$ cat config.mk
export PLATFORM = asap7
export DESIGN_NAME = serial_receiver
export DESIGN_NICKNAME = d
export VERILOG_FILES = /design/src/rtl/serial_pkg.sv /design/src/rtl/sync_2ff.sv /design/src/rtl/serial_receiver.sv
export SDC_FILE = /design/constraint.sdc
export NUM_CORES = 1
export LEC_CHECK = 0
export ABC_AREA = 1
export BUFFER_PORTS_ARGS = -buffer_cell BUFx2_ASAP7_75t_R
export CELL_PAD_IN_SITES_DETAIL_PLACEMENT = 0
export CELL_PAD_IN_SITES_GLOBAL_PLACEMENT = 1
export CORE_ASPECT_RATIO = 1.25
export CORE_MARGIN = 2
export CORE_UTILIZATION = 47
export CORNER = BC
export DETAILED_ROUTE_END_ITERATION = 8
export PLACE_DENSITY_LB_ADDON = 0.05
export SYNTH_ARGS = -nofsm -noshare
export SYNTH_HDL_FRONTEND = slang
export SYNTH_SLANG_ARGS = --single-unit
$ cat constraint.sdc
# times in ps, capacitances in fF
create_clock -name clock -period 240 [get_ports clock]
set_input_delay 36 -clock clock [delete_from_list [all_inputs] [get_ports clock]]
set_output_delay 36 -clock clock [all_outputs]
set_load 3 [all_outputs]
$ cat src/rtl/serial_pkg.sv
// serial_pkg: shared types and helpers for the UART transmitter/receiver pair
package serial_pkg;

    localparam int DATA_BITS = 8;

    typedef enum logic [2:0] {IDLE, START, DATA, STOP, WAIT_IDLE} rx_state_t;

    function automatic int clks_per_bit(input int freq, input int baud);
        return (freq + baud / 2) / baud;
    endfunction

endpackage

$ cat src/rtl/sync_2ff.sv
// sync_2ff: two-flop synchroniser for an asynchronous single-bit input
//   clock   in  system clock
//   reset_n in  asynchronous active-low reset, loads RESET_VALUE into both flops
//   d       in  asynchronous input
//   q       out synchronised output (2 cycles of latency)
module sync_2ff #(
    parameter logic RESET_VALUE = 1'b0
) (
    input  logic clock,
    input  logic reset_n,
    input  logic d,
    output logic q
);

    logic meta;

    always_ff @(posedge clock or negedge reset_n) begin
        if (!reset_n) begin
            meta <= RESET_VALUE;
            q    <= RESET_VALUE;
        end else begin
            meta <= d;
            q    <= meta;
        end
    end

endmodule

$ cat src/rtl/serial_receiver.sv
// serial_receiver: UART 8N1 receiver with valid/ready byte output
//   clock             in  system clock
//   reset_n           in  asynchronous active-low reset
//   serial_rx         in  raw asynchronous UART line, idle high
//   rx_data           out last received byte
//   rx_data_available out rx_data holds an unconsumed byte
//   rx_ready          in  consumer takes rx_data when high with rx_data_available
//   framing_error     out one-cycle pulse, stop bit sampled low
//   overrun           out one-cycle pulse, new byte replaced an unconsumed one
module serial_receiver
    import serial_pkg::*;
#(
    parameter int CLOCK_FREQ_HZ = 48_000_000,
    parameter int BAUD_RATE     = 115_200
) (
    input  logic                 clock,
    input  logic                 reset_n,
    input  logic                 serial_rx,
    output logic [DATA_BITS-1:0] rx_data,
    output logic                 rx_data_available,
    input  logic                 rx_ready,
    output logic                 framing_error,
    output logic                 overrun
);

    localparam int CLKS_PER_BIT = clks_per_bit(CLOCK_FREQ_HZ, BAUD_RATE);
    localparam int HALF_BIT     = CLKS_PER_BIT / 2;
    localparam int CW           = $clog2(CLKS_PER_BIT);
    localparam int BW           = $clog2(DATA_BITS);
    localparam logic [CW-1:0] HALF_LAST = CW'(HALF_BIT - 1);
    localparam logic [CW-1:0] BIT_LAST  = CW'(CLKS_PER_BIT - 1);
    localparam logic [BW-1:0] LAST_BIT  = BW'(DATA_BITS - 1);

    if (CLKS_PER_BIT < 4) begin : g_bad_rate
        $error("serial_receiver: CLKS_PER_BIT must be at least 4");
    end

    logic                 rx_s;
    rx_state_t            state;
    logic [CW-1:0]        clk_cnt;
    logic [BW-1:0]        bit_cnt;
    logic [DATA_BITS-1:0] shift;
    logic                 deliver;

    sync_2ff #(.RESET_VALUE(1'b1)) u_sync (
        .clock  (clock),
        .reset_n(reset_n),
        .d      (serial_rx),
        .q      (rx_s)
    );

    always_ff @(posedge clock or negedge reset_n) begin
        if (!reset_n) begin
            state             <= IDLE;
            clk_cnt           <= '0;
            bit_cnt           <= '0;
            shift             <= '0;
            deliver           <= 1'b0;
            rx_data           <= '0;
            rx_data_available <= 1'b0;
            framing_error     <= 1'b0;
            overrun           <= 1'b0;
        end else begin
            framing_error <= 1'b0;
            overrun       <= 1'b0;
            deliver       <= 1'b0;
            // A same-cycle rx_ready consumes the old byte, so only an unread one overruns.
            if (deliver) begin
                rx_data           <= shift;
                rx_data_available <= 1'b1;
                overrun           <= rx_data_available && !rx_ready;
            end else if (rx_data_available && rx_ready) begin
                rx_data_available <= 1'b0;
            end
            case (state)
                IDLE: begin
                    clk_cnt <= '0;
                    state   <= rx_s ? IDLE : START;
                end
                START: begin
                    clk_cnt <= (clk_cnt == HALF_LAST) ? '0 : clk_cnt + 1'b1;
                    bit_cnt <= '0;
                    if (clk_cnt == HALF_LAST) state <= rx_s ? IDLE : DATA;
                end
                DATA: begin
                    clk_cnt <= (clk_cnt == BIT_LAST) ? '0 : clk_cnt + 1'b1;
                    if (clk_cnt == BIT_LAST) begin
                        shift   <= {rx_s, shift[DATA_BITS-1:1]};
                        bit_cnt <= bit_cnt + 1'b1;
                        if (bit_cnt == LAST_BIT) state <= STOP;
                    end
                end
                STOP: begin
                    clk_cnt <= (clk_cnt == BIT_LAST) ? '0 : clk_cnt + 1'b1;
                    // Leaving at mid-stop lets a back-to-back start bit be caught.
                    if (clk_cnt == BIT_LAST) begin
                        deliver       <= rx_s;
                        framing_error <= !rx_s;
                        state         <= rx_s ? IDLE : WAIT_IDLE;
                    end
                end
                WAIT_IDLE: state <= rx_s ? IDLE : WAIT_IDLE;
                default:   state <= IDLE;
            endcase
        end
    end

endmodule

==> metrics.yaml, run 1 <==
grt:
  overflow: 0
  use_m4_pct: 1.368
  busiest_layer: "M3"
  grt_max_degree: 38
  use_m3_pct: 9.417
  grtUsageTotal_pct: 4.178
  use_m2_pct: 7.954
  grt_pass1_vias: 1715
  grt_pass1_wl_um: 778
clocking:
  root_buffer: "BUFx2"
  htreeDepth: 2
  cts_buffers: 5
  path_clk_slew_ps: 26
  clkSinkCount: 37
  cts_tree: "done"
  clk_latency_ps: 39
  cts_buffer_depth: 2
  cts_resized: 0
floorplan:
  num_rows: 31
  fp.dieH_um: 12.69
  io_pins: 15
  start_util_pct: 49.48
  die_w_um: 10.95
  core-area_um2: 57.40
  die-area_um2: 139.0
logic_synthesis:
  synth_cell_type_count: 25
  synth_cells: 192
  syn_area_per_cell_um2: 0.1479
  netlist.area_leader.share_pct: 49.38
  synth_warnings: 1
  synth_area_leaders: "DFFASRHQNx1, NOR2x1, AO21x1"
  ys_seq_area_share_pct: 49.38
  synth.ff_latch_count: 37
  synthesis.area_um2: 28.40
  synth_top_area_cell: "DFFASRHQNx1"
worst_setup_path:
  worst_setup_path_end_kind: "flip-flop"
  crit_type: "reg2reg"
  cp_data_required_time_ps: 265
  cp_max_fo: 9
  crit_slowest_cell: "DFFASRHQNx1"
  r2r_cells: 6
  cp_cell_sequence: "NAND2x1 > NOR2x1 > NAND3x1 > INVx1 > AO21x1 > OAI21x1"
  startpoint_type: "flip-flop"
  critical_path_arrival_ps: 221
  reg2reg_to: "shift[6]"
  crit_buf_inv: 1
  slowest_delay_ps: 61
  regToRegSetupSlack_ps: 44
  r2r-start: "clk_cnt[1]"
  crit_family: "simple AND/OR/NAND/NOR gates"
status:
  outcome: "completed"
route:
  wl_m4_um: 20
  post_drt_wl_per_cell_um: 1.405
  route.m3.wl_um: 247
  num_vias: 1675
  firstDrtPassIters: 4
  wl_um: 437
  wl_m2_um: 160
  drt_iter0_markers: 48
  viasPerCell: 5.386
  drc: 0
  ant_nets: 0
worst_hold_path:
  hold-path-endpoint: "u_sync.meta"
  hold_depth: 2
  hold_path_class: "in2reg"
  min_from: "serial_rx"
timing:
  timing.fmax_mhz: 5111
  tightest_slew_ps: 116.5
  hold_violations: 0
  min_period_ps: 195.6
  fin_tns_setup_ps: 0
  finalCritPeriodShare_pct: 81.52
  fin_worst_skew_ps: 3.794
  holdWs_ps: 4.811
  setup_viol: 0
  rsz0062_at_grt: "no"
  slew-limit-headroom_pct: 63.59
  slew_violations: 0
finish:
  final_area_um2: 33.59
  syn_to_final_growth_pct: 18.27
  diodes: 0
  final_cell_mix: "DFFASRHQNx1, TIEHIx1, INVx1, NOR2x1, BUFx2"
  drive_gt1_share_pct: 18.88
  final_nets: 252
place:
  hpwl_um: 348.8
  place_area_um2: 32.60
  port_buffers: 14
  routabilityCongestion: 0.5457
pwr:
  peakVddDrop_v: 0.002570
  powerDensity_nw_per_um2: 9379
  p_leak_nw: 15.04
flow_run:
  cap_violations: 0
==> registers in the layout, indices dropped and copies added, names as in the netlist, 3 cells and up <==
name,count
clk_cnt,9
shift,8
state,3
rx_data,8
bit_cnt,3
==> per-stage QoR <==
step                cells  setup slack (ps)  utilization, %  power [mW]
floorplan             228             60.65               -      0.1450
global placement      302             52.16           56.79      0.1507
detailed placement    302             48.56           56.79      0.1508
CTS                   311             43.52           58.52      0.3176
global route          311             36.05           58.52      0.3266
finish                311             44.35           58.52      0.3150
==> cell usage after synthesis, drive strengths merged <==
library cell and n:
NOR3 4, AND3 7, INV 35, BUF 3, AOI22 1, AND2 2
OAI21 13, TIEHI 1, NOR2 35, XNOR2 2, NAND3 6, XOR2 5
OR4 1, OA21 4, OA211 1, DFFASRHQN 37, AO21 19, NAND2 12
AOI21 4
==> metal layers <==
layer,part of all wire [%],up-vias
M7,0,-
M3,57,36
M5,2.1,0
M1,-,674
M2,37,956
M4,4.6,9
M6,0,0
==> power breakdown <==
| part | switching, mW | total (mW) | leakage (nW) | internal (mW) |
|---|---|---|---|---|
| Combinational | 0.0107 | 0.0122 | 10.5 | 0.00147 |
| Sequential | 0.000559 | 0.134 | 3.81 | 0.134 |
| Clock | 0.0811 | 0.168 | 0.739 | 0.0872 |
==> cells by family (layout without fill, tap and decap cells) <==
group / Yosys count / in the layout / synth area share, %
AOI/OAI and AO/OA: 42 / 42 / 15.20
xor gates and xnor gates: 7 / 7 / 3.953
buffers and inverters: 38 / 59 / 6.828
DFF: 37 / 37 / 49.38
other: 1 / 37 / 0.1540
and+or+nand+nor: 67 / 67 / 24.49
==> how the worst max path moves through the flow <==
stage,from,endpoint,slack [ps],cells after the start
global placement,clk_cnt[1],shift[3],52,6
global route,clk_cnt[1],shift[6],36,6
detailed placement,clk_cnt[1],shift[4],49,6
CTS,clk_cnt[1],shift[4],44,6
finish,clk_cnt[1],shift[6],44,6
floorplan,clk_cnt[1],shift[6],61,6
==> timing repair <==
action / CTS / global route
setup buffers: 0 / 0
hold buffers: 1 / 0
hold endpoints to repair: 1 / 0
==> layout make-up <==
class                   instances  area, µm²
tie cells                      37      1.618
clock inverters                 1    0.08748
repair buffers                 16      1.181
clock buffers                   7     0.8311
inverters                      35      1.648
multi-input cells             116      12.39
well taps                      62      1.808
flip-flops and latches         37      14.03
fillers                       339      23.81
Note: power is estimated with default switching activity, not from simulation.
==> inputs of run 2 (changes only) <==
CORE_UTILIZATION = 44   (was 47)
clock period = 175 ps   (was 240 ps; I/O delays follow)
==> run 2 against run 1 <==
Worst setup slack lost 39 ps; clock skew shrank 0.31 ps; routed wire length grew 6.2%; sequential share of layout area shrank 2.8 points; total power grew 20%; critical path depth grew 1; final area grew 7.1%; sequential cell count is the same; largest power group is now sequential cells; maximum frequency grew 15%.
==> metrics.yaml, run 2 (synthesized netlist as in run 1, its figures left out) <==
worst_setup_path:
  worst_setup_path_end_kind: "flip-flop"
  r2r_cells: 7  # +1
  reg2reg_to: "clk_cnt[7]"
  slowest_delay_ps: 62  # about the same
  cp_data_required_time_ps: 209  # -57 ps
  startpoint_type: "flip-flop"
  regToRegSetupSlack_ps: 5  # -39 ps
  cp_max_fo: 7  # -2
  critical_path_arrival_ps: 203  # -17 ps
  crit_slowest_cell: "DFFASRHQNx1"
  crit_type: "reg2reg"
  r2r-start: "state[2]"
  cp_cell_sequence: "BUFx6f > NAND2x1 > NOR2x1 > NAND3x1 > OAI21x1 > NAND2x1 > NOR2x1"
grt:
  grt_pass1_wl_um: 787  # +1.2%
  grt_pass1_vias: 1703  # -0.70%
  busiest_layer: "M2"
  overflow: 0  # unchanged
  grtUsageTotal_pct: 4.188  # +0.010 points
  use_m2_pct: 9.066  # +1.1 points
  use_m3_pct: 8.749  # -0.67 points
  grt_max_degree: 22  # -42%
  use_m4_pct: 1.446  # +0.078 points
finish:
  layout.cells.non_filler: 337  # +8.4%
  largest_register_ffs: 9  # unchanged
  final_cell_mix: "DFFASRHQNx1, TIEHIx1, NOR2x1"
  fin_util_pct: 58.40  # -0.12 points
  top_regs: "clk_cnt: 9 flops, rx_data: 8 flops, shift: 8 flops"
  final_nets: 277  # +9.9%
  syn_to_final_growth_pct: 26.64
  top_register: "clk_cnt"
  drive_gt1_share_pct: 27.84  # +9.0 points
  diodes: 0  # unchanged
  num-fill-cells: 359  # +5.9%
  final_area_um2: 35.97  # +7.1%
place:
  place_area_um2: 34.64  # +6.3%
  routabilityCongestion: 0.5183  # -5.0%
  port_buffers: 14  # unchanged
  hpwl_um: 363.5  # +4.2%
  dp_cells: 323  # +7.0%
  pre_cts_slack_ps: 2.457  # -46.10 ps
route:
  num_vias: 1770  # +5.7%
  viasPerCell: 5.252  # -2.5%
  drt_iter0_markers: 31  # -35%
  firstDrtPassIters: 2  # -2
  wl_um: 464  # +6.2%
  ant_nets: 0  # unchanged
  drc: 0  # unchanged
  post_drt_wl_per_cell_um: 1.377  # -2.0%
timing:
  tightest_slew_ps: 72.61  # -43.90 ps
  min_period_ps: 169.9  # -25.79 ps
  holdWs_ps: 3.437  # -1.373 ps
  slew-limit-headroom_pct: 77.31  # +14 points
  setup_viol: 0  # unchanged
  rsz0062_at_grt: "no"
  fin_worst_skew_ps: 3.482  # -0.3125 ps
  layout_setup_ws_ps: 5.145  # -39.21 ps
  fin_tns_setup_ps: 0  # unchanged
  timing.fmax_mhz: 5887  # +15%
  hold_violations: 0  # unchanged
  finalCritPeriodShare_pct: 97.06  # +16 points
  slew_violations: 0  # unchanged
pwr:
  peakVddDrop_v: 0.003402  # +32%
  total_power_mw: 0.3788  # +20%
  powerDensity_nw_per_um2: 10530  # +12%
  p_leak_nw: 18.21  # +21%
floorplan:
  io_pins: 15  # unchanged
  die-area_um2: 145.2  # +4.5%
  fp.dieH_um: 12.98  # +2.3%
  die_w_um: 11.19  # +2.1%
  start_util_pct: 46.12  # -3.4 points
  num_rows: 32  # +3.2%
  core-area_um2: 61.59  # +7.3%
clocking:
  cts_tree: "done"
  path_clk_slew_ps: 26  # about the same
  clkSinkCount: 37  # unchanged
  htreeDepth: 2  # unchanged
  root_buffer: "BUFx2"
  cts_buffers: 5  # unchanged
  cts_buffer_depth: 2  # unchanged
  clk_latency_ps: 38  # about the same
status:
  outcome: "completed"
flow_run:
  cap_violations: 0  # unchanged
worst_hold_path:
  hold_path_class: "in2async"
run 2: changes by cell type in the layout (fill, tap and decap cells not counted), sizes merged:
cell,before,now
BUF,23,47
run 2: worst max-delay path by stage:
stage,from,endpoint,slack (ps),depth (start not counted)
2_1_floorplan,clk_cnt[1],shift[6],-0.09,6
3_3_place_gp,clk_cnt[6],shift[6],4,6
3_5_place_dp,clk_cnt[6],shift[0],2,6
4_1_cts,state[2],clk_cnt[7],2,7
5_1_grt,clk_cnt[6],clk_cnt[4],1,6
6_report,state[2],clk_cnt[7],5,7
run 2: where the power goes:
group / total [mW] / switching [mW] / internal (mW)
sequential: 0.184 / 0.000783 / 0.184
combinational: 0.0199 / 0.0156 / 0.00427
clock: 0.175 / 0.106 / 0.0682
total: 0.379 / 0.123 / 0.256
run 2: layout make-up:
class	count	area [µm²]	share of cell area [%]
repair buffers	41	3.441	9.566
tie cells	37	1.618	4.499
well taps	64	1.866	5.188
multi-input cells	116	12.71	35.35
clock buffers	6	0.5395	1.500
inverters	35	1.677	4.662
flip-flops and latches	37	14.03	38.99
clock inverters	1	0.08748	0.2432
run 2: layer usage:
layer / wire, µm / vias up
M1: - / 721
M7: 0 / -
M4: 17 / 15
M5: 12 / 0
M3: 230 / 39
M2: 203 / 995
M6: 0 / 0
run 2: repair_timing:
item	in CTS	in global routing
resized for setup	1	3
hold endpoints to repair	19	0
setup buffers	0	3
pin swaps	0	2
hold buffers	4	0
setup endpoints to repair	7	21
run 2: critical path, delay by kind of cell, from the launching register on:
family                 cells  cell delay [ps]
AND/OR/NAND/NOR            5               69
flip-flops                 1               62
buffers and inverters      1               23
AO/OA/AOI/OAI              1                9
==> inputs of run 3 (changes only) <==
ABC_AREA = unset   (was 1)
CORE_UTILIZATION = 46   (was 44)
CTS_BUF_LIST = BUFx4_ASAP7_75t_R BUFx8_ASAP7_75t_R   (was unset)
==> run 3 against run 2 <==
Non-clock buffer count rose by 4; first-iteration DRC count is 81% higher; largest power group is now the clock network; maximum frequency fell by 1.3%; critical endpoint is now bit_cnt[0]; via count rose by 7.2%.
==> metrics.yaml, run 3 <==
route:
  drc: 0  # unchanged
  viasPerCell: 5.734  # +9.2%
  ant_nets: 0  # unchanged
  post_drt_wl_per_cell_um: 1.514  # +9.9%
  firstDrtPassIters: 4  # +2
  wl_um: 501  # +8.0%
  drt_iter0_markers: 56  # +81%
  num_vias: 1898  # +7.2%
logic_synthesis:
  synth.ff_latch_count: 37  # unchanged
  synth_area_leaders: "DFFASRHQNx1, OA21x2, OA31x2"
  synth_warnings: 1  # unchanged
  syn_area_per_cell_um2: 0.1531  # +3.5%
  synthesis.area_um2: 28.62  # +0.77%
  synth_common_cells: "DFFASRHQNx1, INVx1, OA21x2, NAND2x1, OR3x1"
  synth_cell_type_count: 29  # +16%
  synth_cells: 187  # -2.6%
  synthFlopType: "DFFASRHQNx1"
  ys_seq_area_share_pct: 49.01  # -0.38 points
  async_flop_share_pct: 100.0  # unchanged
  synth_top_area_cell: "DFFASRHQNx1"
  yosys.cell_count.top_type: "DFFASRHQNx1"
  netlist.area_leader.share_pct: 49.01  # -0.38 points
worst_setup_path:
  worst_setup_path_end_kind: "flip-flop"
  crit_type: "reg2reg"
  critical_path_arrival_ps: 210  # +7 ps
  r2r_cells: 5  # -2
  critical_path.startpoint: "clk_cnt[4]"
  startpoint_type: "flip-flop"
  regToRegSetupSlack_ps: 3  # -2 ps
  r2r-start: "clk_cnt[4]"
  cp-endpoint: "bit_cnt[0]"
  cp_max_fo: 10  # +3
  cp_data_required_time_ps: 213  # +4 ps
  reg2reg_to: "bit_cnt[0]"
status:
  outcome: "completed"
finish:
  syn_to_final_growth_pct: 25.21
  largest_register_ffs: 9  # unchanged
  top_register: "clk_cnt"
  diodes: 0  # unchanged
  drive_gt1_share_pct: 38.95  # +11 points
  top_regs: "clk_cnt: 9 flops, rx_data: 8 flops, shift: 8 flops"
  final_nets: 270  # -2.5%
  final_cell_mix: "DFFASRHQNx1, TIEHIx1, INVx1"
  num-fill-cells: 336  # -6.4%
  layout.cells.non_filler: 331  # -1.8%
floorplan:
  io_pins: 15  # unchanged
  core-area_um2: 60.19  # -2.3%
  num_rows: 32  # unchanged
  start_util_pct: 47.55  # +1.4 points
  fp.dieH_um: 12.82  # -1.3%
  die-area_um2: 141.7  # -2.4%
  die_w_um: 11.06  # -1.2%
timing:
  hold_violations: 0  # unchanged
  slew-limit-headroom_pct: 83.06  # +5.7 points
  setup_viol: 0  # unchanged
  tightest_slew_ps: 54.22  # -18.39 ps
  rsz0062_at_grt: "yes"
  timing.fmax_mhz: 5812  # -1.3%
  slew_violations: 0  # unchanged
  finalCritPeriodShare_pct: 98.33  # +1.3 points
  fin_worst_skew_ps: 2.659  # -0.8224 ps
  min_period_ps: 172.1  # +2.215 ps
  holdWs_ps: 1.615  # -1.822 ps
clocking:
  clk_latency_ps: 42  # +4 ps
  cts_tree: "done"
  cts_buffer_depth: 2  # unchanged
  cts_resized: 0  # -1
  path_clk_slew_ps: 17  # -9 ps
  cts_buffers: 5  # unchanged
  htreeDepth: 2  # unchanged
  root_buffer: "BUFx4"
  clkSinkCount: 37  # unchanged
grt:
  grtUsageTotal_pct: 4.553  # +0.37 points
  grt_pass1_wl_um: 855  # +8.6%
  grt_pass1_vias: 1833  # +7.6%
  grt_max_degree: 24  # +9.1%
  overflow: 0  # unchanged
pwr:
  p_leak_nw: 20.64  # +13%
  powerDensity_nw_per_um2: 11040  # +4.8%
  peakVddDrop_v: 0.004387  # +29%
place:
  dp_cells: 314  # -2.8%
  routabilityCongestion: 0.5140  # -0.83%
  hpwl_um: 373.5  # +2.8%
  port_buffers: 14  # unchanged
flow_run:
  cap_violations: 0  # unchanged
worst_hold_path:
  hold_path_class: "in2reg"
[run 3: cell count changes after synthesis, moves of 6 or more]
cell / before / now
NOR2x1: 31 / 2
NAND3x1: 6 / 0
OA21x2: 4 / 20
OR3x1: 0 / 14
OA31x2: 0 / 9
AO21x1: 19 / 1
OAI21x1: 13 / 4
[run 3: worst max-delay path, stage by stage (launching register included)]
cell and delay, ps:
DFFASRHQNx1 48, INVx1 11, OR5x1 46, BUFx6f 22, OA211x2 22, AO21x2 18
[run 3: final cells by class]
| class | instances | area, µm² | share of cell area (%) |
|---|---|---|---|
| Tap cell | 64 | 1.866 | 5.207 |
| Tie cell | 37 | 1.618 | 4.516 |
| Multi-Input combinational cell | 106 | 12.06 | 33.65 |
| Timing Repair Buffer | 45 | 4.010 | 11.19 |
| Sequential cell | 37 | 14.03 | 39.14 |
| Clock inverter | 2 | 0.1166 | 0.3255 |
| Inverter | 34 | 1.531 | 4.272 |
| Clock buffer | 6 | 0.6124 | 1.709 |
[run 3: routing by layer]
layer | routed length (µm) | track usage, % | vias to the layer above
M2 | 184 | 9.107 | 1064
M6 | 0 | 0 | 0
M1 | - | - | 747
M7 | 0 | 0 | -
M3 | 280 | 10.22 | 73
M5 | 9 | 1.238 | 0
M4 | 27 | 1.355 | 14
[run 3: stage by stage]
stage / total power, mW / utilization [%] / worst slack, ps / TNS [ps] / cell area, µm²
detailed placement: 0.2076 / 57.05 / 3.674 / 0 / 34.34
finish: 0.3957 / 59.54 / 2.929 / 0 / 35.84
floorplan: 0.1987 / - / -3.208 / -7.192 / 30.21
global placement: 0.2074 / 57.05 / 5.414 / 0 / 34.34
CTS: 0.3995 / 58.89 / 1.990 / 0 / 35.44
global route: 0.4116 / 59.54 / -1.383 / -7.611 / 35.84
[run 3: worst min path at each step]
stage	start	to	slack, ps	depth (start not counted)
floorplan	reset_n	u_sync.meta	0.5	0
global placement	serial_rx	u_sync.meta	27	1
global route	rx_ready	rx_data_available	1	3
detailed placement	serial_rx	u_sync.meta	27	1
finish	rx_ready	rx_data_available	2	3
CTS	reset_n	rx_data[4]	0.7	2
[run 3: what timing repair did]
action / CTS / global route
cloned: 0 / 0
setup buffers: 1 / 3
endpoints found under the hold margin: 17 / 4
hold buffers: 4 / 1
pin swaps: 0 / 4
setup endpoints to repair: 1 / 14
[run 3: logic make-up (layout without fill, tap and decap cells)]
kind of cell | count (synthesis) | in the layout | synth area share [%]
xor+xnor | 8 | 8 | 4.483
simple gates | 58 | 58 | 19.00
compound gates | 40 | 40 | 18.64
flops | 37 | 37 | 49.01
other cells | 1 | 37 | 0.1528
buf+inv | 43 | 87 | 8.711
[run 3: power by group]
group / total (mW) / leakage [nW] / switching [mW] / internal, mW
sequential: 0.185 / 3.81 / 0.000747 / 0.185
clock: 0.191 / 0.522 / 0.105 / 0.0856
combinational: 0.0195 / 16.3 / 0.0153 / 0.00415
